File: src/rtl/rf_wb_pkg.sv
// Shared types and constants for the register-file write-back stage.
package rf_wb_pkg;

    localparam int WB_DATA_W = 16;
    localparam int WB_ADDR_W = 2;
    localparam int WB_BASE_W = 6;
    localparam int WB_DEPTH  = 2;

    typedef enum logic [1:0] {
        WP_NONE = 2'b00,
        WP_ADD  = 2'b01,
        WP_CLR  = 2'b10
    } wp_cmd_t;

    typedef struct packed {
        logic [WB_DATA_W-1:0] data;
        logic [WB_ADDR_W-1:0] addr;
        logic [1:0]           be;
        logic [WB_BASE_W-1:0] base;
    } wb_entry_t;

    // Physical register index: window base plus in-window index, modulo 64.
    function automatic logic [WB_BASE_W-1:0] phys_idx(
        input logic [WB_BASE_W-1:0] base,
        input logic [WB_ADDR_W-1:0] addr
    );
        return base + WB_BASE_W'(addr);
    endfunction

endpackage

File: src/rtl/rf_wb_fifo.sv
// Shift-register FIFO of write-back entries; slot 0 is always the head.
module rf_wb_fifo
    import rf_wb_pkg::*;
#(
    parameter int DEPTH = WB_DEPTH
) (
    input  logic                             clk,
    input  logic                             rst_n,
    input  logic                             push,
    input  logic                             pop,
    input  wb_entry_t                        din,
    output wb_entry_t                        head,
    output wb_entry_t [DEPTH-1:0]            entries,
    output logic [$clog2(DEPTH+1)-1:0]       count,
    output logic                             full,
    output logic                             empty
);

    localparam int CW = $clog2(DEPTH+1);

    wb_entry_t [DEPTH-1:0] mem;
    wb_entry_t [DEPTH-1:0] mem_nxt;
    logic [CW-1:0]         count_nxt;
    logic [CW-1:0]         wr_idx;

    // On a simultaneous pop the new entry lands one slot lower, behind the shifted data.
    always_comb begin
        mem_nxt   = mem;
        wr_idx    = pop ? count - CW'(1) : count;
        count_nxt = count + CW'(push) - CW'(pop);
        if (pop) begin
            for (int unsigned k = 0; k + 1 < DEPTH; k++) begin
                mem_nxt[k] = mem[k+1];
            end
        end
        if (push) begin
            for (int unsigned k = 0; k < DEPTH; k++) begin
                if (wr_idx == CW'(k)) begin
                    mem_nxt[k] = din;
                end
            end
        end
    end

    always_ff @(posedge clk or negedge rst_n) begin
        if (!rst_n) begin
            mem   <= '0;
            count <= '0;
        end else begin
            mem   <= mem_nxt;
            count <= count_nxt;
        end
    end

    assign head    = mem[0];
    assign entries = mem;
    assign full    = (count == CW'(DEPTH));
    assign empty   = (count == '0);

endmodule

File: src/rtl/rf_writeback.sv
// Write-back stage ahead of the Sayeh register file: arbitration, window pointer, drain.
// Optional hazard scoreboard on q_hit enabled by defining RF_WB_SCOREBOARD_EN.
module rf_writeback
    import rf_wb_pkg::*;
#(
    parameter int DATA_W = WB_DATA_W,
    parameter int ADDR_W = WB_ADDR_W,
    parameter int BASE_W = WB_BASE_W,
    parameter int DEPTH  = WB_DEPTH
) (
    input  logic              clk,
    input  logic              rst_n,
    input  logic              alu_valid,
    output logic              alu_ready,
    input  logic [DATA_W-1:0] alu_data,
    input  logic [ADDR_W-1:0] alu_addr,
    input  logic [1:0]        alu_be,
    input  logic              mem_valid,
    output logic              mem_ready,
    input  logic [DATA_W-1:0] mem_data,
    input  logic [ADDR_W-1:0] mem_addr,
    input  logic [1:0]        mem_be,
    input  logic [1:0]        wp_cmd,
    input  logic [BASE_W-1:0] wp_imm,
    output logic [BASE_W-1:0] wp,
    output logic [DATA_W-1:0] rf_in,
    output logic [ADDR_W-1:0] rf_laddr,
    output logic [BASE_W-1:0] rf_base,
    output logic              rf_lwrite,
    output logic              rf_hwrite,
    output logic              busy,
    input  logic [ADDR_W-1:0] q_addr,
    output logic              q_hit
);

    localparam int CW = $clog2(DEPTH+1);

    wb_entry_t             in_entry;
    wb_entry_t             head;
    wb_entry_t [DEPTH-1:0] entries;
    logic [CW-1:0]         count;
    logic                  full;
    logic                  empty;
    logic                  take_mem;
    logic                  take_alu;
    logic                  push;
    logic                  pop;
    logic [BASE_W-1:0]     wp_nxt;

    always_comb begin
        mem_ready = rst_n && !full;
        alu_ready = rst_n && !full && !mem_valid;
        take_mem  = mem_valid && mem_ready;
        take_alu  = alu_valid && alu_ready;

        in_entry.data = take_mem ? mem_data : alu_data;
        in_entry.addr = take_mem ? mem_addr : alu_addr;
        in_entry.be   = take_mem ? mem_be   : alu_be;
        in_entry.base = wp;

        // Zero byte-enable transfers are acknowledged but never queued.
        push = (take_mem || take_alu) && (in_entry.be != '0);
        pop  = !empty;
    end

    always_comb begin
        wp_nxt = wp;
        case (wp_cmd_t'(wp_cmd))
            WP_ADD:  wp_nxt = wp + wp_imm;
            WP_CLR:  wp_nxt = '0;
            default: wp_nxt = wp;
        endcase
    end

    rf_wb_fifo #(
        .DEPTH (DEPTH)
    ) u_fifo (
        .clk     (clk),
        .rst_n   (rst_n),
        .push    (push),
        .pop     (pop),
        .din     (in_entry),
        .head    (head),
        .entries (entries),
        .count   (count),
        .full    (full),
        .empty   (empty)
    );

    always_ff @(posedge clk or negedge rst_n) begin
        if (!rst_n) begin
            wp        <= '0;
            rf_in     <= '0;
            rf_laddr  <= '0;
            rf_base   <= '0;
            rf_lwrite <= 1'b0;
            rf_hwrite <= 1'b0;
        end else begin
            wp <= wp_nxt;
            if (pop) begin
                rf_in     <= head.data;
                rf_laddr  <= head.addr;
                rf_base   <= head.base;
                rf_hwrite <= head.be[1];
                rf_lwrite <= head.be[0];
            end else begin
                rf_laddr  <= '0;
                rf_base   <= wp_nxt;
                rf_hwrite <= 1'b0;
                rf_lwrite <= 1'b0;
            end
        end
    end

    assign busy = !empty || rf_lwrite || rf_hwrite;

`ifdef RF_WB_SCOREBOARD_EN
    logic [BASE_W-1:0] target;

    // Queued entries plus the one on the strobes are all still in flight.
    always_comb begin
        target = phys_idx(wp, q_addr);
        q_hit  = (rf_lwrite || rf_hwrite) && (phys_idx(rf_base, rf_laddr) == target);
        for (int unsigned k = 0; k < DEPTH; k++) begin
            if ((CW'(k) < count) && (phys_idx(entries[k].base, entries[k].addr) == target)) begin
                q_hit = 1'b1;
            end
        end
    end
`else
    logic unused_sb;
    assign unused_sb = ^{q_addr, count, entries};
    assign q_hit     = 1'b0;
`endif

endmodule
File: config.mk
export PLATFORM = ihp-sg13g2
export DESIGN_NAME = rf_writeback
export DESIGN_NICKNAME = d
export VERILOG_FILES = /design/src/rtl/rf_wb_pkg.sv /design/src/rtl/rf_wb_fifo.sv /design/src/rtl/rf_writeback.sv
export SDC_FILE = /design/constraint.sdc
export NUM_CORES = 1
export LEC_CHECK = 0
export BUFFER_PORTS_ARGS = -buffer_cell sg13g2_buf_2
export CAP_MARGIN = 20
export CORE_MARGIN = 20
export CORE_UTILIZATION = 55
export CTS_BUF_LIST = sg13g2_buf_8
export DETAILED_ROUTE_END_ITERATION = 10
export PLACE_DENSITY = 0.87
export SLEW_MARGIN = 5
export SYNTH_ARGS = -nofsm -noshare
export SYNTH_HDL_FRONTEND = slang
export SYNTH_SLANG_ARGS = --single-unit
File: constraint.sdc
create_clock -name clk -period 3.9 [get_ports clk]
set_input_delay 0.585 -clock clk [delete_from_list [all_inputs] [get_ports clk]]
set_output_delay 0.585 -clock clk [all_outputs]
set_load 0.005 [all_outputs]
==> reports/metrics.yaml, run 1 <==
startpoint_type: "primary input"
end_kind: "flop"
holdBufCountCts: 0
cp_max_fo: 8
track_usage_pct: 7.71
finalNonFillerCells: 397
finalHoldViolations: 0
setup-violations-final: 0
ys_seq_area_share_pct: 56.7
die_w_um: 137
layout.nets: 449
crit_required_ns: 3.99
grt_pass1_wl_um: 16100
num_io_pins: 90
powerDensity_nw_per_um2: 269
status: "finished with violations"
slew_violations: 0
num_rows: 24
finalCriticalPeriod_ns: 1.78
wl_um: 10300
netlist_area_um2: 5190
p_total_mw: 1.71
cts.repair.resized: 0
violations: "max-fanout violations"
ant_nets: 0
holdPathStages: 1
grt_max_degree: 17
place_inst: 376
dr_total_vias: 2321
synthFlopType: "dfrbpq_1"
drv_fanout: 1
postSynthAreaPerCell_um2: 18.1
clock_latency_ns: 0.22
r2r_cells: 8
grt-ovfl-total: 0
grt_pass1_vias: 2461
port_buffers: 86
synth_top_area_share_pct: 56.7
die-area_um2: 18800
ys_seq_elements: 60
max_cap_violations: 0
worst_pin_slew_ns: 0.299
area_delta_synth_final_pct: 22.3
yosysMostFrequentCell: "dfrbpq_1"
critPathArrivalTime_ns: 1.87
min_period_over_period_pct: 45.7
hold_path_class: "reg -> reg"
syn-num-nets: 341
cts_sinks: 60
ctsLongestPathBuffers: 2
vias_per_cell: 5.85
yosys.area.top_type: "dfrbpq_1"
synthCells: 287
drcViolationCount: 0
drtIter0Drc: 100
antenna_found_initial: 0
vdd_ir_drop_max_mv: 1.67
die_h_um: 137
root_buffer: "buf_8"
rsz0062_at_grt: "no"
place.gp.congestion: 0.550
finalSetupTns_ns: 0
fmax_ghz: 0.561
hpwl_um: 8350
n_antenna_cell: 0
taps: 0
netlist_top_cells_area: "dfrbpq_1 57%, mux2_1 8.0%, o21ai_1 5.6%"
dr.pass1.iters: 4
postCtsSetupBuffers: 0
leakage_nw: 203
dp_slack_ns: 1.90
cts-buffers-inserted: 17
cts_tree: "built"
slew_headroom_pct: 88.1
utilization_pct: 72.5
yosysUniqueCellTypes: 24
clk_pin_slew_worst_paths_ns: 0.03
drive_gt1_share_pct: 25.9
netlist_top_cells_count: "60 x dfrbpq_1, 32 x o21ai_1, 30 x nand3_1, 25 x a21oi_1, 25 x and2_1"
fp.coreArea_um2: 8750
worstSetupPathType: "in -> reg"
synth_warnings: 1
h-tree-depth: 4
initial_utilization_pct: 59.2
wire_per_inst_um: 25.8
fin_ws_ns: 2.12
fin_skew_ns: 0.00246
==> per-stage QoR <==
| step | hold slack (ns) | cell area [um2] |
|---|---|---|
| finish | 0.274 | 6340 |
| global route | 0.279 | 6340 |
| CTS | 0.276 | 6340 |
| detailed placement | 0.263 | 5920 |
| global placement | 0.260 | 5920 |
| floorplan | 0.255 | 5190 |
==> area by class of cell <==
type | count | area [um2]
Clock inverter | 4 | 21.8
Fill cell | 369 | 2410
Multi-Input combinational cell | 188 | 1920
Sequential cell | 60 | 2940
Tie cell | 1 | 7.26
Inverter | 13 | 70.8
Clock buffer | 17 | 401
Timing Repair Buffer | 114 | 983
==> path summary, 6_finish.rpt <==
| check | slack (ns) | start | to |
|---|---|---|---|
| worst max-delay path | 2.12 | rst_n | u_fifo.entries[20] |
| worst min-delay path | 0.27 | u_fifo.entries[7] | rf_hwrite |
| worst max register to register | 2.23 | u_fifo.count[1] | u_fifo.entries[20] |
| worst min register to register | 0.27 | u_fifo.entries[7] | rf_hwrite |
| max in group asynchronous | 2.56 | rst_n | u_fifo.entries[20] |
| min in group asynchronous | 0.56 | rst_n | u_fifo.count[0] |
==> sequential cells by signal (all words and copies together) (netlist names) <==
register        cells
rf_base             6
u_fifo.entries     26
rf_in              16
rf_laddr            2
u_fifo.count        2
rf_lwrite           1
wp                  6
rf_hwrite           1
==> critical path: stages <==
cell,delay [ns]
buf_2,0.08
nand3_1,0.24
mux2_1,0.20
o21ai_1,0.12
or2_1,0.13
buf_1,0.18
buf_1,0.23
o21ai_1,0.11
==> routing by layer <==
| layer | routed length, um | global-route usage (%) | part of all wire (%) |
|---|---|---|---|
| Metal5 | 0 | 0 | 0 |
| Metal2 | 5550 | 19.3 | 54 |
| Metal3 | 4560 | 12.4 | 44 |
| Metal4 | 151 | 0 | 1.5 |
==> where the power goes <==
part	internal [mW]	switching, mW
logic	0.113	0.106
registers	0.964	0.0377
clock network	0.319	0.166
total	1.40	0.310
==> cells by family after synthesis <==
group                  count (synthesis)  synth area share (%)
flip-flops                            60                  56.7
XOR/XNOR                               6                  1.68
multiplexers                          23                  8.05
other                                  1                 0.140
AO/OA/AOI/OAI                         61                  11.0
AND/OR/NAND/NOR                       98                  16.3
buffers and inverters                 38                  6.16
==> cells in the final DEF (no fill, tap or decap) <==
master,count
buf_1,28
and2_1,25
nor3_1,2
and3_1,1
buf_2,86
o21ai_1,32
xor2_1,3
or3_1,1
a22oi_1,2
nand2_1,17
dfrbpq_1,60
or2_1,5
xnor2_1,3
nand3b_1,2
mux2_1,23
nor2_1,14
a21oi_1,25
nand3_1,30
nand2b_1,1
buf_8,17
inv_1,17
tielo,1
a221oi_1,2
Note: power is estimated with default switching activity, not from simulation.
==> run 2, diff against run 1 <==
--- a/config.mk
+++ b/config.mk
@@ -8,10 +8,10 @@
 export BUFFER_PORTS_ARGS = -buffer_cell sg13g2_buf_2
 export CAP_MARGIN = 20
 export CORE_MARGIN = 20
-export CORE_UTILIZATION = 55
+export CORE_UTILIZATION = 52
 export CTS_BUF_LIST = sg13g2_buf_8
 export DETAILED_ROUTE_END_ITERATION = 10
-export PLACE_DENSITY = 0.87
+export PLACE_DENSITY = 0.83
 export SLEW_MARGIN = 5
 export SYNTH_ARGS = -nofsm -noshare
 export SYNTH_HDL_FRONTEND = slang
==> constraint.sdc (replaced) <==
create_clock -name clk -period 1.8 [get_ports clk]
set_input_delay 0.27 -clock clk [delete_from_list [all_inputs] [get_ports clk]]
set_output_delay 0.27 -clock clk [all_outputs]
set_load 0.005 [all_outputs]
==> reports/metrics.yaml, run 2 (synthesis results as in run 1) <==
p_total_mw: 3.68  # +120%
num_rows: 25  # +4.2%
initial_utilization_pct: 55.2  # -4.0 points
wire_per_inst_um: 24.7  # -4.5%
clk_pin_slew_worst_paths_ns: 0.03  # about the same
slew_violations: 0  # unchanged
grt_pass1_vias: 2398  # -2.6%
max_cap_violations: 0  # unchanged
place.gp.congestion: 0.556  # +0.94%
cp_max_fo: 8  # unchanged
metal2_length_um: 5460  # -1.6%
drcViolationCount: 0  # unchanged
utilization_pct: 68.0  # -4.5 points
area_delta_synth_final_pct: 23.1
nFillCells: 444  # +20%
dr_total_vias: 2290  # -1.3%
finalHoldViolations: 0  # unchanged
track_usage_pct: 7.20  # -0.51 points
regArea_um2: 2940  # unchanged
die-area_um2: 19600  # +4.1%
worstSetupPathType: "reg -> reg"
min_period_over_period_pct: 89.0
cts.repair.resized: 0  # unchanged
end_kind: "flop"
n_antenna_cell: 0  # unchanged
dr.pass1.iters: 4  # unchanged
layout_commonest_cell: "buf_2"
fin_skew_ns: 0.00179  # -0.000665 ns
violations: "max-fanout violations"
grt_pass1_wl_um: 15400  # -4.2%
setup-violations-final: 0  # unchanged
fin_area_um2: 6380  # +0.60%
cts-buffers-inserted: 17  # unchanged
hold_path_class: "in -> reg"
num_io_pins: 90  # unchanged
h-tree-depth: 4  # unchanged
grt_max_degree: 17  # unchanged
cts_sinks: 60  # unchanged
layout_common_cells: "87 x buf_2, 60 x dfrbpq_1, 32 x o21ai_1, 30 x nand3_1, 30 x buf_1"
ctsLongestPathBuffers: 2  # unchanged
fin_ws_ns: 0.199  # -1.92 ns
startpoint_type: "flop"
slew_headroom_pct: 90.2  # +2.1 points
critPathArrivalTime_ns: 1.69  # -0.18 ns
vdd_ir_drop_max_mv: 3.69  # +120%
fmax_ghz: 0.624
status: "finished with violations"
worst_pin_slew_ns: 0.245  # -0.0532 ns
reg2reg_slack_ns: 0.20  # -2.03 ns
finalSetupTns_ns: 0  # unchanged
crit_required_ns: 1.89  # -2.10 ns
drtIter0Drc: 162  # +62%
wl_um: 9900  # -3.5%
powerDensity_nw_per_um2: 577  # +110%
rsz0062_at_grt: "no"
taps: 0  # unchanged
finalCriticalPeriod_ns: 1.60
ant_nets: 0  # unchanged
drive_gt1_share_pct: 26.2  # +0.24 points
clock_latency_ns: 0.22  # about the same
vias_per_cell: 5.71  # -2.3%
port_buffers: 86  # unchanged
grt-ovfl-total: 0  # unchanged
place_area_um2: 5930  # +0.15%
die_h_um: 140  # +2.0%
drv_fanout: 1  # unchanged
wl_metal3_um: 4190  # -8.1%
dp_slack_ns: 0.0659  # -1.83 ns
hpwl_um: 7930  # -4.9%
layout.nets: 453  # +0.89%
root_buffer: "buf_8"
leakage_nw: 234  # +15%
antenna_found_initial: 0  # unchanged
die_w_um: 140  # +2.0%
cts_tree: "built"
largest_register_ffs: 26  # unchanged
routed-wl-metal4_um: 246  # +63%
fp.coreArea_um2: 9390  # +7.3%
multi_input_area_um2: 1920  # unchanged
-- run 2: cell count changes in the layout (fill, tap and decap cells not counted) --
| cell | before | now |
|---|---|---|
| buf_1 | 28 | 30 |
| buf_2 | 86 | 87 |
| buf_4 | 0 | 1 |
-- run 2: per-layer routing --
metal	up-vias	share of wire, %	global-route usage, %
Metal1	1247	-	-
Metal4	0	2.5	0
Metal3	62	42	11.0
Metal2	981	55	18.8
Metal5	-	0	0
-- run 2: worst paths after layout --
check,cells past startpoint,startpoint,end
worst min-delay path,3,mem_data[9],u_fifo.entries[19]
min in group asynchronous,1,rst_n,u_fifo.entries[10]
worst max-delay path,8,u_fifo.count[1],u_fifo.entries[16]
max in group asynchronous,5,rst_n,u_fifo.entries[19]
worst min register to register,1,u_fifo.entries[7],rf_hwrite
worst max register to register,8,u_fifo.count[1],u_fifo.entries[16]
-- run 2: layout make-up --
type | instances | area share [%]
multi-input combinational | 188 | 30.1
tie | 1 | 0.114
timing repair buffer | 118 | 16.0
sequential | 60 | 46.1
clock buffer | 17 | 6.28
clock inverter | 4 | 0.341
inverter | 13 | 1.11
-- run 2: repair_timing --
| item | 4_1_cts | 5_1_grt |
|---|---|---|
| setup buffers | 0 | 3 |
| hold buffers | 0 | 0 |
| endpoints found under the setup margin | 0 | 16 |
-- run 2: critical path, stage by stage (launching register included) --
cell	delay, ns
dfrbpq_1	0.24
nand2b_1	0.12
nand3_1	0.06
buf_4	0.11
mux2_1	0.17
o21ai_1	0.23
or2_1	0.24
buf_1	0.21
o21ai_1	0.10
-- run 2: power by group --
group          internal [mW]  total [mW]  switching [mW]
Sequential              2.09        2.17          0.0794
Clock                  0.691        1.05           0.357
Combinational          0.246       0.468           0.221
-- run 2: metrics by stage --
stage | std cells | hold slack [ns]
after floorplan | 287 | 0.255
after global placement | 377 | 0.266
after detailed placement | 377 | 0.265
after CTS | 398 | 0.248
after global routing | 401 | 0.254
final | 401 | 0.260
==> run 3, diff against run 2 <==
--- a/config.mk
+++ b/config.mk
@@ -8,11 +8,13 @@
 export BUFFER_PORTS_ARGS = -buffer_cell sg13g2_buf_2
 export CAP_MARGIN = 20
 export CORE_MARGIN = 20
-export CORE_UTILIZATION = 52
+export CORE_UTILIZATION = 55
 export CTS_BUF_LIST = sg13g2_buf_8
 export DETAILED_ROUTE_END_ITERATION = 10
-export PLACE_DENSITY = 0.83
+export PLACE_DENSITY = 0.81
+export SKIP_CTS_REPAIR_TIMING = 1
 export SLEW_MARGIN = 5
 export SYNTH_ARGS = -nofsm -noshare
 export SYNTH_HDL_FRONTEND = slang
+export SYNTH_HIERARCHICAL = 1
 export SYNTH_SLANG_ARGS = --single-unit
==> reports/metrics.yaml, run 3 <==
switchingPower_mw: 1.52  # +130%
drv_fanout: 1  # unchanged
slowest_stage: "dfrbpq_1"
utilization_pct: 66.0  # -2.0 points
netlist_top_cells_count: "120 x mux2_1, 86 x dfrbpq_1, 37 x buf_1, 9 x nand2_1, 9 x o21ai_1"
rsz0062_at_grt: "no"
grt_max_degree: 17  # unchanged
synthCells: 349  # +22%
layout.nets: 495  # +9.3%
fin_skew_ns: 0.00442  # +0.00263 ns
yosysMostFrequentCell: "mux2_1"
end_kind: "output port"
cts_tree: "built"
finalCriticalPeriod_ns: 1.63  # +0.0238 ns
max_cap_violations: 0  # unchanged
h-tree-depth: 4  # unchanged
leakage_nw: 354  # +52%
taps: 0  # unchanged
startpoint_type: "flop"
clock_latency_ns: 0.23  # about the same
grt_pass1_wl_um: 20100  # +30%
synth_top_area_share_pct: 54.4  # -2.3 points
yosysUniqueCellTypes: 27  # +13%
r2r_start: "u_fifo/count[0]"
drcViolationCount: 0  # unchanged
num_io_pins: 90  # unchanged
p_clk_share_pct: 16.1  # -12 points
netlist_area_um2: 7750  # +49%
synth-compound-area-share_pct: 3.04  # -7.9 points
violations: "max-fanout violations"
netlist_top_cells_area: "dfrbpq_1 54%, mux2_1 28%, buf_1 3.5%"
hold_path_class: "in -> async"
area_delta_synth_final_pct: 14.0
vias_per_cell: 6.09  # +6.6%
postSynthAreaPerCell_um2: 22.2  # +23%
min_period_over_period_pct: 90.3  # +1.3 points
slew_violations: 0  # unchanged
vdd_ir_drop_max_mv: 10.1  # +170%
wl_um: 12800  # +30%
finalSetupTns_ns: 0  # unchanged
synthMuxAreaShare_pct: 28.1  # +20 points
ys_seq_elements: 86  # +43%
dr.pass1.iters: 4  # unchanged
die_h_um: 159  # +13%
cts-buffers-inserted: 17  # unchanged
crit_required_ns: 1.53  # -0.36 ns
largest_register_ffs: 52  # +100%
synth_warnings: 4  # +3
drtIter0Drc: 105  # -35%
critPathArrivalTime_ns: 1.36  # -0.33 ns
cpPeakStageDelay_ns: 0.24  # about the same
cp-startpoint: "u_fifo/count[0]"
n_antenna_cell: 0  # unchanged
root_buffer: "buf_8"
port_buffers: 86  # unchanged
finalHoldViolations: 0  # unchanged
cp_max_fo: 8  # unchanged
seqPwrFrac_pct: 56.0  # -2.9 points
synth-xor-area-share_pct: 1.87  # +0.19 points
status: "finished with violations"
fmax_ghz: 0.615  # -1.5%
die-area_um2: 25200  # +29%
synth_comb_area_leader: "multiplexers"
wire_per_inst_um: 28.5  # +16%
ant_nets: 0  # unchanged
layout_common_cells: "120 x mux2_1, 86 x buf_2, 86 x dfrbpq_1, 31 x buf_1, 19 x buf_8"
switching_share_pct: 20.6  # +2.8 points
setup-violations-final: 0  # unchanged
finalNonFillerCells: 449  # +12%
layout_commonest_cell: "mux2_1"
num_rows: 30  # +20%
slew_headroom_pct: 84.1  # -6.1 points
grt_pass1_vias: 2951  # +23%
ys_seq_area_share_pct: 54.4  # -2.3 points
initial_utilization_pct: 57.9  # +2.6 points
powerDensity_nw_per_um2: 834  # +45%
synthFlopType: "dfrbpq_1"
synth_simple_gate_area_share_pct: 5.81  # -11 points
drive_gt1_share_pct: 24.3  # -1.9 points
syn-num-nets: 403  # +18%
r2r_cells: 7  # -1
cp_cell_sequence: "nor2_1 > inv_1 > buf_1 > buf_4 > buf_1 > or3_1 > buf_2"
cts_sinks: 86  # +43%
nFillCells: 601  # +35%
p_int_mw: 5.85  # +93%
place_inst: 422  # +12%
fp.coreArea_um2: 13400  # +43%
grt-ovfl-total: 0  # unchanged
crit_top_cell: "buf_1"
clk_pin_slew_worst_paths_ns: 0.03  # about the same
antenna_found_initial: 0  # unchanged
hpwl_um: 10000  # +26%
track_usage_pct: 7.13  # -0.065 points
place.gp.congestion: 0.561  # +1.0%
die_w_um: 159  # +13%
dr_total_vias: 2733  # +19%
worst_pin_slew_ns: 0.398  # +0.153 ns
ctsLongestPathBuffers: 2  # unchanged
p_total_mw: 7.37  # +100%
comb_power_share_pct: 27.9  # +15 points
yosys.area.top_type: "dfrbpq_1"
worstSetupPathType: "reg -> out"
-- run 3: cell count changes after synthesis, moves of 3 or more --
| cell | previous run | this run |
|---|---|---|
| nand3_1 | 30 | 3 |
| nor2_1 | 14 | 7 |
| nor3_1 | 2 | 5 |
| buf_4 | 2 | 6 |
| o21ai_1 | 32 | 9 |
| mux2_1 | 23 | 120 |
| a22oi_1 | 2 | 5 |
| and2_1 | 25 | 6 |
| dfrbpq_1 | 60 | 86 |
| a21oi_1 | 25 | 5 |
| nor2b_1 | 0 | 8 |
| inv_1 | 13 | 8 |
| nand2_1 | 17 | 9 |
| buf_1 | 18 | 37 |
-- run 3: kinds of logic after synthesis --
| logic type | after synthesis |
|---|---|
| flops | 86 |
| mux | 120 |
| xor+xnor | 10 |
| compound gates | 23 |
| buf+inv | 58 |
| simple gates | 51 |
| other cells | 1 |
-- run 3: path summary, 6_finish.rpt --
kind                                 endpoint  slack, ns
min                        u_fifo/entries[15]       0.27
min reg2reg                       rf_laddr[1]       0.27
max in group asynchronous  u_fifo/entries[43]       0.77
max                                      busy       0.17
min in group clk                  rf_laddr[1]       0.27
max reg2reg                u_fifo/entries[46]       0.18
-- run 3: metal layers --
layer   wire [um]  vias to the layer above  global-route usage (%)
Metal1          -                     1444                       -
Metal2       7230                     1265                    18.4
Metal3       5510                       24                    11.0
Metal4         81                        0                       0
Metal5          0                        -                       0
-- run 3: critical path, delay by kind of cell, from the launching register on --
family,cells,cell delay (ns)
buf+inv,5,0.65
flops,1,0.24
simple gates,2,0.23
-- run 3: per-stage QoR --
| stage | area, um2 | hold slack, ns | setup slack, ns |
|---|---|---|---|
| after global routing | 8840 | 0.251 | 0.0663 |
| after detailed placement | 8380 | 0.269 | 0.147 |
| final | 8840 | 0.266 | 0.175 |
| after global placement | 8380 | 0.267 | 0.181 |
| after CTS | 8840 | 0.257 | 0.172 |
| after floorplan | 7750 | 0.286 | 0.487 |
-- run 3: final cells by class --
class | instances | area (um2) | share of cell area [%]
multi-input cells | 204 | 3010 | 34.0
flip-flops and latches | 86 | 4210 | 47.7
inverters | 8 | 43.5 | 0.493
repair buffers | 123 | 1110 | 12.6
clock inverters | 10 | 54.4 | 0.616
clock buffers | 17 | 401 | 4.54
tie cells | 1 | 7.26 | 0.0821
-- run 3: power groups by stage --
stage	logic, mW	clock network, mW	registers [mW]
3_5_place_dp	2.06	0	4.15
5_1_grt	2.23	1.28	4.20
3_3_place_gp	1.99	0	4.13
4_1_cts	2.08	1.20	4.14
6_report	2.06	1.18	4.13
2_1_floorplan	1.64	0	4.06
